## src/rtl/step_dec_seq.sv

```systemverilog
// Registered step sequencer (IDLE/RUN) with enable-gated one-hot decode of the step.
// Optional STEP_DEC_SEQ_WRAP_EN: terminal advance wraps to 0 and stays in RUN.
module step_dec_seq #(
  parameter int N    = 3,
  parameter int LAST = (1 << N) - 1
) (
  input  logic              Clock,
  input  logic              Reset,
  input  logic              en_i,
  input  logic              clear_i,
  input  logic              run_i,
  input  logic              advance_i,
  input  logic              load_i,
  input  logic [N-1:0]      w_i,
  output logic [2**N-1:0]   y_o,
  output logic [N-1:0]      step_o,
  output logic              busy_o,
  output logic              done_o
);

  typedef enum logic {IDLE = 1'b0, RUN = 1'b1} state_e;

  localparam logic [N-1:0] LAST_V = N'(LAST);

  state_e         state_q, state_d;
  logic [N-1:0]   step_q, step_d;
  logic           done_q, done_d;
  logic [N-1:0]   wc;

  assign wc = (w_i > LAST_V) ? LAST_V : w_i;

  always_comb begin
    state_d = state_q;
    step_d  = step_q;
    done_d  = 1'b0;
    if (clear_i) begin
      state_d = IDLE;
      step_d  = '0;
    end else begin
      case (state_q)
        IDLE: begin
          if (run_i) begin
            state_d = RUN;
            step_d  = load_i ? wc : '0;
          end else if (load_i) begin
            step_d = wc;
          end
        end
        RUN: begin
          // Load outranks Advance in the same cycle.
          if (load_i) begin
            step_d = wc;
          end else if (advance_i) begin
            if (step_q == LAST_V) begin
              step_d = '0;
              done_d = 1'b1;
`ifdef STEP_DEC_SEQ_WRAP_EN
              state_d = RUN;
`else
              state_d = IDLE;
`endif
            end else begin
              step_d = step_q + 1'b1;
            end
          end
        end
        default: state_d = IDLE;
      endcase
    end
  end

  always_ff @(posedge Clock) begin
    if (Reset) begin
      state_q <= IDLE;
      step_q  <= '0;
      done_q  <= 1'b0;
    end else begin
      state_q <= state_d;
      step_q  <= step_d;
      done_q  <= done_d;
    end
  end

  always_comb begin
    y_o         = '0;
    y_o[step_q] = en_i;
  end

  assign step_o = step_q;
  assign busy_o = (state_q == RUN);
  assign done_o = done_q;

endmodule

```

## config.mk

```make
export PLATFORM = asap7
export DESIGN_NAME = step_dec_seq
export DESIGN_NICKNAME = d
export VERILOG_FILES = /design/src/rtl/step_dec_seq.sv
export SDC_FILE = /design/constraint.sdc
export NUM_CORES = 1
export LEC_CHECK = 0
export ABC_CLOCK_PERIOD_IN_PS = 210
export BUFFER_PORTS_ARGS = -buffer_cell BUFx2_ASAP7_75t_R
export CAP_MARGIN = 15
export CORE_AREA = 1 1 5.1 5.3
export CORNER = TC
export CTS_CLUSTER_DIAMETER = 5
export DETAILED_ROUTE_END_ITERATION = 10
export DIE_AREA = 0 0 6.1 6.3
export PLACE_DENSITY = 0.71
export SLEW_MARGIN = 30
export SYNTH_ARGS = -nofsm -noshare
export SYNTH_HDL_FRONTEND = slang
export SYNTH_SLANG_ARGS = --single-unit
```

## constraint.sdc

```tcl
# times in ps, capacitances in fF
create_clock -name Clock -period 210 [get_ports Clock]
set_clock_uncertainty 10 [all_clocks]
set_input_delay 21 -clock Clock [delete_from_list [all_inputs] [get_ports Clock]]
set_output_delay 21 -clock Clock [all_outputs]
set_load 5 [all_outputs]
```

==> impl_metrics.py, run 1 <==
metrics = {
    "drt": {
        "drtIter0Drc": 18,
        "vias": 578,
        "post_drt_wl_per_cell_um": 1.155,
        "routed_wl_um": 134,
        "antenna_left": 0,
        "wl_m2_um": 49,
        "firstDrtPassIters": 2,
        "wl_m3_um": 59,
        "m4WireLength_um": 19,
        "drc": 0,
        "viasPerCell": 4.983,
    },
    "layout": {
        "most-common-layout-cells": "BUFx2, BUFx3, AND3x1",
        "nets": 97,
        "syn2layout_area_growth_pct": 61.39,
        "layout_commonest_cell": "BUFx2",
        "antennaDiodeCount": 0,
        "drive_gt1_share_pct": 62.79,
        "fin_cells": 116,
        "utilization_pct": 59.82,
    },
    "place": {
        "place_inst": 106,
        "gp_congestion": 0.4857,
        "numPortBuffers": 22,
        "hpwlAfterDp_um": 106.1,
        "place_ws_ps": 3.158,
    },
    "floorplan": {
        "io_pins": 23,
        "rows": 15,
        "die_area_um2": 38.43,
        "initial_core_util_pct": 37.07,
        "coreArea_um2": 16.40,
        "fp.dieW_um": 6.100,
        "die_y_um": 6.300,
    },
    "clock_network": {
        "cts_max_level": 1,
        "cts_hold_buf": 0,
        "insertion_delay_ps": 36,
        "cts_tree": "built",
        "cts_buffers": 3,
        "clkTransAtPathRegs_ps": 12,
        "ctsLongestPathBuffers": 2,
        "clock_sinks": 5,
        "cts-root-buf": "BUFx2",
    },
    "worst_hold_path": {
        "holdCritPathClass": "in -> reg",
        "min_from": "clear_i",
    },
    "worst_setup_path": {
        "startpoint_type": "flip-flop",
        "critPathArrivalTime_ps": 187,
        "crit_fanout": 4,
        "critPathCaptureType": "output port",
        "critical_path_class": "reg -> out",
        "worstReg2RegStart": "step_o[1]$_SDFFE_PP0P_",
        "worstPathRequired_ps": 179,
        "crit_start": "step_o[2]$_SDFFE_PP0P_",
    },
    "power": {
        "power.static_leakage_nw": 10.45,
        "total_power_mw": 0.09282,
        "irDropWorstVdd_v": 0.003659,
        "powerDensity_mw_per_mm2": 9459,
    },
    "logic_synthesis": {
        "synth_nets": 62,
        "yosys_warnings": 1,
        "synth_seq_area_share_pct": 23.98,
        "yosysTopAreaCell": "DFFHQNx1",
        "synthTopCellsByArea": "DFFHQNx1, AND3x1, BUFx6f",
        "synthCells": 52,
        "synth_area_per_cell_um2": 0.1169,
        "synth-xor-area-share_pct": 2.638,
        "yosysTopAreaCellShare_pct": 23.98,
        "async_reset_ff_share_pct": 0,
        "netlist_area_um2": 6.080,
        "synth_ff_type": "DFFHQNx1",
        "synthAdderAreaFrac_pct": 0,
        "synth-simple-area-share_pct": 38.13,
        "synth-compound-area-share_pct": 17.75,
        "synth_cell_types": 26,
        "synth_comb_area_leader": "simple AND/OR/NAND/NOR gates",
        "ys_ff_latch": 5,
    },
    "sta": {
        "hold_viol": 0,
        "setup_slack_ps": -8.053,
        "period_minus_slack_ps": 218.1,
        "whs_ps": 5.171,
        "tightestPinTransition_ps": 35.96,
        "finalCritPeriodShare_pct": 103.8,
        "setup_violations": 7,
        "rsz0062_at_grt": "true",
        "final_max_slew_viol_count": 0,
        "max_freq_mhz": 4586,
        "slew_headroom_pct": 88.76,
    },
    "grt": {
        "grt_overflow": 0,
        "grt_max_degree": 11,
        "grt_pass1_vias": 569,
        "grt_first_pass_wirelength_um": 233,
        "track_usage_pct": 4.767,
    },
    "run_status": {
        "status": "finished, violations left",
        "failed_checks": "setup timing",
    },
    "run": {
        "cap_violations": 0,
    },
}
[cells in the mapped netlist (2+ instances only)]
master and number:
AND3x1 6, INVx1 6, DFFHQNx1 5, NAND2x1 4, AND4x1 3, BUFx6f 3, OR3x1 3, NOR2x1 2
OA211x2 2, OA21x2 2
[state kept, by name (all words and copies together), names as in the netlist]
name,count
done_o,1
busy_o,1
step_o,3
[metal layers]
metal / vias up / share of wire, % / GRT usage [%]
M6: 0 / 0 / 0
M1: 247 / - / -
M5: 0 / 3.7 / 1.959
M3: 40 / 44 / 9.113
M2: 285 / 37 / 9.388
M4: 6 / 14 / 2.982
M7: - / 0 / 0
[kinds of logic after synthesis]
group	after synthesis
buffers and inverters	13
AND/OR/NAND/NOR	24
AO/OA/AOI/OAI	9
XOR/XNOR	1
flip-flops	5
[critical path: stages, from the launching register on]
cell	delay, ps
DFFHQNx2	68
INVx4	14
AND2x4	20
AND3x1	24
BUFx3	23
[final timing paths]
kind,end,slack (ps),depth (start not counted)
hold reg to reg,step_o[2]$_SDFFE_PP0P_,78,2
hold / removal,step_o[1]$_SDFFE_PP0P_,5,3
setup reg to reg,done_o$_SDFF_PP0_,-3,5
setup / recovery,y_o[5],-8,4
[what timing repair did]
action	4_1_cts	5_1_grt
gates resized for setup	10	2
setup buffers	5	1
setup endpoints to repair	8	10
pin swaps	3	5
[area by class of cell]
| cell class | instances | area (um^2) |
|---|---|---|
| Timing Repair Buffer | 34 | 3.003 |
| Clock buffer | 4 | 0.2916 |
| Fill cell | 94 | 6.590 |
| Multi-Input combinational cell | 34 | 3.616 |
| Tap cell | 30 | 0.8748 |
| Sequential cell | 5 | 1.487 |
| Inverter | 9 | 0.5395 |
[power by group]
| group | switching [mW] | internal [mW] |
|---|---|---|
| combinational | 0.0158 | 0.0156 |
| sequential | 0.00111 | 0.0300 |
| clock | 0.0113 | 0.0190 |
[stage by stage]
stage | area (um^2) | TNS, ps
after floorplan | 6.094 | -3.544
after global placement | 8.719 | 0
after detailed placement | 8.719 | 0
after CTS | 9.696 | -35.54
after global routing | 9.812 | -72.01
final | 9.812 | -27.37
Note: power is estimated with default switching activity, not from simulation.
==> run 2: changes to the inputs <==
--- a/config.mk
+++ b/config.mk
@@ -13,7 +13,8 @@
 export CTS_CLUSTER_DIAMETER = 5
 export DETAILED_ROUTE_END_ITERATION = 10
 export DIE_AREA = 0 0 6.1 6.3
-export PLACE_DENSITY = 0.71
+export PLACE_DENSITY = 0.78
+export RECOVER_POWER = 100
 export SLEW_MARGIN = 30
 export SYNTH_ARGS = -nofsm -noshare
 export SYNTH_HDL_FRONTEND = slang
==> run 2 against run 1 <==
The run still ends with setup timing unresolved. Register-to-register slack gained 5 ps. Combinational power barely moved. Cell count up 1.7%. Largest cell class unchanged. Non-clock buffer count grew 2. Sequential share of layout area down 0.37 points. Die area unchanged. First-iteration DRC count decreased by 5.6%. Clock power grew 2%. Critical path type unchanged.
==> impl_metrics.py, run 2 (synthesis gave the netlist of run 1 again) <==
metrics = {
    "worst_setup_path": {
        "crit_fanout": 4,
        "critPathArrivalTime_ps": 185,
        "crit_start": "step_o[2]$_SDFFE_PP0P_",
        "worstReg2RegEnd": "step_o[2]$_SDFFE_PP0P_",
        "worst-r2r-setup-slack_ps": 2,
        "worstPathRequired_ps": 179,
        "cp.depth": 3,
        "critical_path_class": "reg -> out",
        "critPathBufInv": 2,
        "crit_family": "flip-flops",
        "worstReg2RegStart": "step_o[1]$_SDFFE_PP0P_",
        "slowest_stage": "DFFHQNx1",
        "crit_chain": "BUFx3 -> AND4x1 -> BUFx3",
        "critPathCaptureType": "output port",
        "worst_r2r_path_depth": 5,
        "crit_end": "y_o[0]",
        "crit_top_cell": "BUFx3",
        "max_stage_delay_ps": 67,
        "startpoint_type": "flip-flop",
    },
    "clock_network": {
        "cts_hold_buf": 0,
        "cts_buffers": 3,
        "cts_tree": "built",
        "cts-root-buf": "BUFx2",
        "ctsLongestPathBuffers": 2,
        "clock_sinks": 5,
        "clkTransAtPathRegs_ps": 12,
        "insertion_delay_ps": 36,
        "cts_max_level": 1,
    },
    "layout": {
        "fillers": 104,
        "nets": 99,
        "ff_latch_area_um2": 1.473,
        "drive_gt1_share_pct": 61.36,
        "multiInputGateArea_um2": 3.616,
        "syn2layout_area_growth_pct": 63.79,
        "fin_cells": 118,
        "stdcell_area_um2": 9.958,
        "largest_register_ffs": 3,
        "antennaDiodeCount": 0,
        "most-common-layout-cells": "BUFx2, BUFx3, AND3x1",
    },
    "drt": {
        "drc": 0,
        "antenna_left": 0,
        "routed_wl_um": 134,
        "post_drt_wl_per_cell_um": 1.136,
        "vias": 577,
        "drtIter0Drc": 17,
        "viasPerCell": 4.890,
        "firstDrtPassIters": 2,
    },
    "power": {
        "irDropWorstVdd_v": 0.001832,
        "p_int_mw": 0.06479,
        "seqPwrFrac_pct": 33.5,
        "clkPwrFrac_pct": 33.0,
        "power.static_leakage_nw": 10.75,
        "power_frac_comb_pct": 33.5,
        "powerDensity_mw_per_mm2": 9397,
        "p_sw_mw": 0.02877,
        "power.share.switching_pct": 30.74,
    },
    "sta": {
        "whs_ps": 3.836,
        "finalCritPeriodShare_pct": 103.1,
        "hold_viol": 0,
        "tightestPinTransition_ps": 46.50,
        "final_max_slew_viol_count": 0,
        "period_minus_slack_ps": 216.4,
        "setup_violations": 8,
        "setup_slack_ps": -6.446,
        "rsz0062_at_grt": "true",
        "max_freq_mhz": 4620,
        "slew_headroom_pct": 85.47,
        "fin_setup_tns_ps": -36.20,
    },
    "grt": {
        "grt_pass1_vias": 580,
        "track_usage_pct": 4.864,
        "grt_overflow": 0,
        "grt_first_pass_wirelength_um": 241,
        "grt_max_degree": 11,
    },
    "place": {
        "place_ws_ps": 0.9551,
        "numPortBuffers": 22,
        "place_inst": 106,
        "hpwlAfterDp_um": 107.1,
        "place_area_um2": 8.661,
        "gp_congestion": 0.4737,
    },
    "worst_hold_path": {
        "min_path_cells": 3,
        "holdCritPathClass": "in -> reg",
    },
    "floorplan": {
        "die_y_um": 6.300,
        "initial_core_util_pct": 37.07,
        "io_pins": 23,
        "rows": 15,
        "coreArea_um2": 16.40,
        "fp.dieW_um": 6.100,
        "die_area_um2": 38.43,
    },
    "run_status": {
        "failed_checks": "setup timing",
        "status": "finished, violations left",
    },
    "run": {
        "cap_violations": 0,
    },
}
==> run 2: cell types whose count changed in the layout (fill, tap and decap cells not counted), sizes merged <==
cell / change
BUF: +2
==> run 2: how the worst min path moves through the flow <==
| stage | start | endpoint | slack [ps] |
|---|---|---|---|
| 2_1_floorplan | run_i | busy_o$_SDFF_PP0_ | 16 |
| 3_3_place_gp | clear_i | step_o[1]$_SDFFE_PP0P_ | 44 |
| 3_5_place_dp | clear_i | step_o[1]$_SDFFE_PP0P_ | 44 |
| 4_1_cts | clear_i | step_o[1]$_SDFFE_PP0P_ | 4 |
| 5_1_grt | clear_i | step_o[1]$_SDFFE_PP0P_ | 5 |
| 6_report | clear_i | step_o[1]$_SDFFE_PP0P_ | 4 |
==> run 2: metrics by stage <==
step	utilization [%]	total power, mW
3_5_place_dp	52.80	0.05925
3_3_place_gp	52.80	0.05896
2_1_floorplan	-	0.05141
4_1_cts	60.18	0.09370
5_1_grt	60.71	0.09671
6_report	60.71	0.09357
==> run 2: metal layers <==
metal / GRT usage, % / wire (um)
M2: 9.908 / 50
M3: 8.299 / 56
M4: 2.179 / 20
M5: 3.808 / 7
M6: 0 / 0
M7: 0 / 0
==> run 2: final cells by class <==
| type | count | share of cell area [%] |
|---|---|---|
| Timing Repair Buffer | 36 | 31.92 |
| Clock buffer | 4 | 2.928 |
| Inverter | 9 | 5.271 |
| Tap cell | 30 | 8.785 |
| Multi-Input combinational cell | 34 | 36.31 |
| Sequential cell | 5 | 14.79 |
==> run 2: tightest hold or removal path, cell delays in order <==
cell	delay, ps
BUFx2	13
NOR2x1	11
AND3x2	18
==> run 2: timing repair <==
action                                  in CTS  in global routing
hold endpoints to repair                     0                  0
pin swaps                                    7                  2
setup buffers                                8                  1
gates resized for setup                     10                  0
endpoints found under the setup margin       8                 10
==> run 2: power groups by stage <==
stage / Sequential, mW / Combinational (mW) / Clock (mW)
floorplan: 0.0320 / 0.0194 / 0
global route: 0.0314 / 0.0327 / 0.0326
detailed placement: 0.0322 / 0.0270 / 0
CTS: 0.0314 / 0.0311 / 0.0313
finish: 0.0314 / 0.0314 / 0.0309
global placement: 0.0322 / 0.0268 / 0
==> run 3: changes to the inputs <==
--- a/config.mk
+++ b/config.mk
@@ -8,11 +8,11 @@
 export ABC_CLOCK_PERIOD_IN_PS = 210
 export BUFFER_PORTS_ARGS = -buffer_cell BUFx2_ASAP7_75t_R
 export CAP_MARGIN = 15
-export CORE_AREA = 1 1 5.1 5.3
+export CORE_AREA = 1.5 1.5 5.6 5.8
 export CORNER = TC
 export CTS_CLUSTER_DIAMETER = 5
 export DETAILED_ROUTE_END_ITERATION = 10
-export DIE_AREA = 0 0 6.1 6.3
+export DIE_AREA = 0 0 7.1 7.3
 export PLACE_DENSITY = 0.78
 export RECOVER_POWER = 100
 export SLEW_MARGIN = 30
==> run 3 against run 2 <==
Register-to-register slack lost 2 ps. Worst hold slack gained 1.3 ps. Core utilization down 0.80 points. Clock power is 2% lower. The flow still finishes with violations (setup timing). Critical path depth up 1. Combinational power barely moved. Power shrank 0.72%. Setup slack better by 0.054 ps. Via count fell by 0.87%. Clock-buffer cell count is the same. First-iteration DRC count shrank 59%. Cell count is 1.7% lower.
==> impl_metrics.py, run 3 (synthesis gave the netlist of run 1 again) <==
metrics = {
    "sta": {
        "tightestPinTransition_ps": 45.59,
        "final_max_slew_viol_count": 0,
        "max_freq_mhz": 4621,
        "setup_violations": 8,
        "slew_headroom_pct": 85.75,
        "rsz0062_at_grt": "true",
        "hold_viol": 0,
        "whs_ps": 5.123,
        "period_minus_slack_ps": 216.4,
        "setup_slack_ps": -6.392,
        "fin_setup_tns_ps": -28.63,
        "finalCritPeriodShare_pct": 103.0,
    },
    "layout": {
        "ff_latch_area_um2": 1.487,
        "utilization_pct": 59.91,
        "stdcell_area_um2": 9.827,
        "multiInputGateArea_um2": 3.616,
        "drive_gt1_share_pct": 62.79,
        "fillers": 111,
        "antennaDiodeCount": 0,
        "most-common-layout-cells": "BUFx2, BUFx3, AND3x1",
        "largest_register_ffs": 3,
        "nets": 97,
        "syn2layout_area_growth_pct": 61.63,
        "layout_commonest_cell": "BUFx2",
    },
    "grt": {
        "track_usage_pct": 3.876,
        "grt_pass1_vias": 582,
        "grt_overflow": 0,
        "grtUsagem3_pct": 7.188,
        "global_route.usage.m2_pct": 7.338,
        "grt_first_pass_wirelength_um": 247,
        "grt_max_degree": 11,
        "grt.busiest_layer": "M2",
        "use_m4_pct": 1.460,
    },
    "drt": {
        "drtIter0Drc": 7,
        "firstDrtPassIters": 4,
        "drc": 0,
        "post_drt_wl_per_cell_um": 1.250,
        "antenna_left": 0,
        "viasPerCell": 4.931,
        "vias": 572,
        "routed_wl_um": 145,
    },
    "clock_network": {
        "ctsLongestPathBuffers": 2,
        "cts-root-buf": "BUFx2",
        "cts_tree": "built",
        "cts_buffers": 3,
        "clock_sinks": 5,
        "cts_hold_buf": 0,
        "clkTransAtPathRegs_ps": 12,
        "insertion_delay_ps": 36,
        "cts_max_level": 1,
    },
    "floorplan": {
        "fp.dieW_um": 7.100,
        "io_pins": 23,
        "die_y_um": 7.300,
        "coreArea_um2": 16.40,
        "initial_core_util_pct": 37.07,
        "die_area_um2": 51.83,
        "rows": 15,
    },
    "power": {
        "p_sw_mw": 0.02825,
        "power.static_leakage_nw": 10.50,
        "seqPwrFrac_pct": 33.9,
        "power_frac_comb_pct": 33.5,
        "irDropWorstVdd_v": 0.002084,
        "power.share.switching_pct": 30.41,
        "total_power_mw": 0.09290,
        "powerDensity_mw_per_mm2": 9454,
        "p_int_mw": 0.06464,
        "clkPwrFrac_pct": 32.6,
    },
    "worst_setup_path": {
        "startpoint_type": "flip-flop",
        "critPathArrivalTime_ps": 185,
        "critical_path_class": "reg -> out",
        "critPathCaptureType": "output port",
        "worstPathRequired_ps": 179,
        "crit_fanout": 3,
    },
    "place": {
        "hpwlAfterDp_um": 119.5,
        "gp_congestion": 0.4924,
        "place_area_um2": 8.661,
        "numPortBuffers": 22,
    },
    "worst_hold_path": {
        "holdCritPathClass": "in -> reg",
    },
    "run_status": {
        "status": "finished, violations left",
        "failed_checks": "setup timing",
    },
    "run": {
        "cap_violations": 0,
    },
}
## run 3: power by group through the flow
stage | Combinational (mW) | Sequential, mW | Clock, mW
floorplan | 0.0194 | 0.0320 | 0
global placement | 0.0268 | 0.0322 | 0
detailed placement | 0.0271 | 0.0322 | 0
finish | 0.0312 | 0.0315 | 0.0303
global route | 0.0325 | 0.0315 | 0.0317
CTS | 0.0313 | 0.0315 | 0.0305
## run 3: cell type report
cell class	count	share of cell area, %
multi-input combinational	34	36.80
timing repair buffer	34	30.56
sequential	5	15.13
tap	30	8.902
inverter	9	5.638
clock buffer	4	2.967
## run 3: worst max-delay path, stage by stage, from the launching register on
cell      delay [ps]
DFFHQNx2          68
INVx4             13
AND2x4            20
AND3x1            24
BUFx3             23
## run 3: path summary, 6_finish.rpt
kind	from	to	slack (ps)	cells after the start
max	step_o[2]$_SDFFE_PP0P_	y_o[5]	-6	4
min	clear_i	step_o[1]$_SDFFE_PP0P_	5	3
max reg2reg	step_o[1]$_SDFFE_PP0P_	done_o$_SDFF_PP0_	0.1	5
min reg2reg	step_o[1]$_SDFFE_PP0P_	step_o[1]$_SDFFE_PP0P_	78	3
## run 3: timing repair
| action | in CTS | in global routing |
|---|---|---|
| setup endpoints to repair | 8 | 10 |
| setup buffers | 6 | 0 |
| resized for setup | 15 | 0 |
| hold endpoints to repair | 0 | 0 |
| pin swaps | 6 | 1 |
## run 3: per-layer routing
| layer | wire, um | vias up | share of wire [%] |
|---|---|---|---|
| M2 | 56 | 281 | 39 |
| M5 | 9 | 0 | 6.2 |
| M3 | 60 | 37 | 41 |
| M6 | 0 | 0 | 0 |
| M4 | 18 | 7 | 12 |
| M1 | - | 247 | - |
| M7 | 0 | - | 0 |
## run 3: metrics by stage
step / instances / setup slack [ps]
floorplan: 52 / -3.544
global placement: 106 / 5.089
detailed placement: 106 / 2.472
CTS: 116 / -6.929
global route: 116 / -12.82
finish: 116 / -6.392
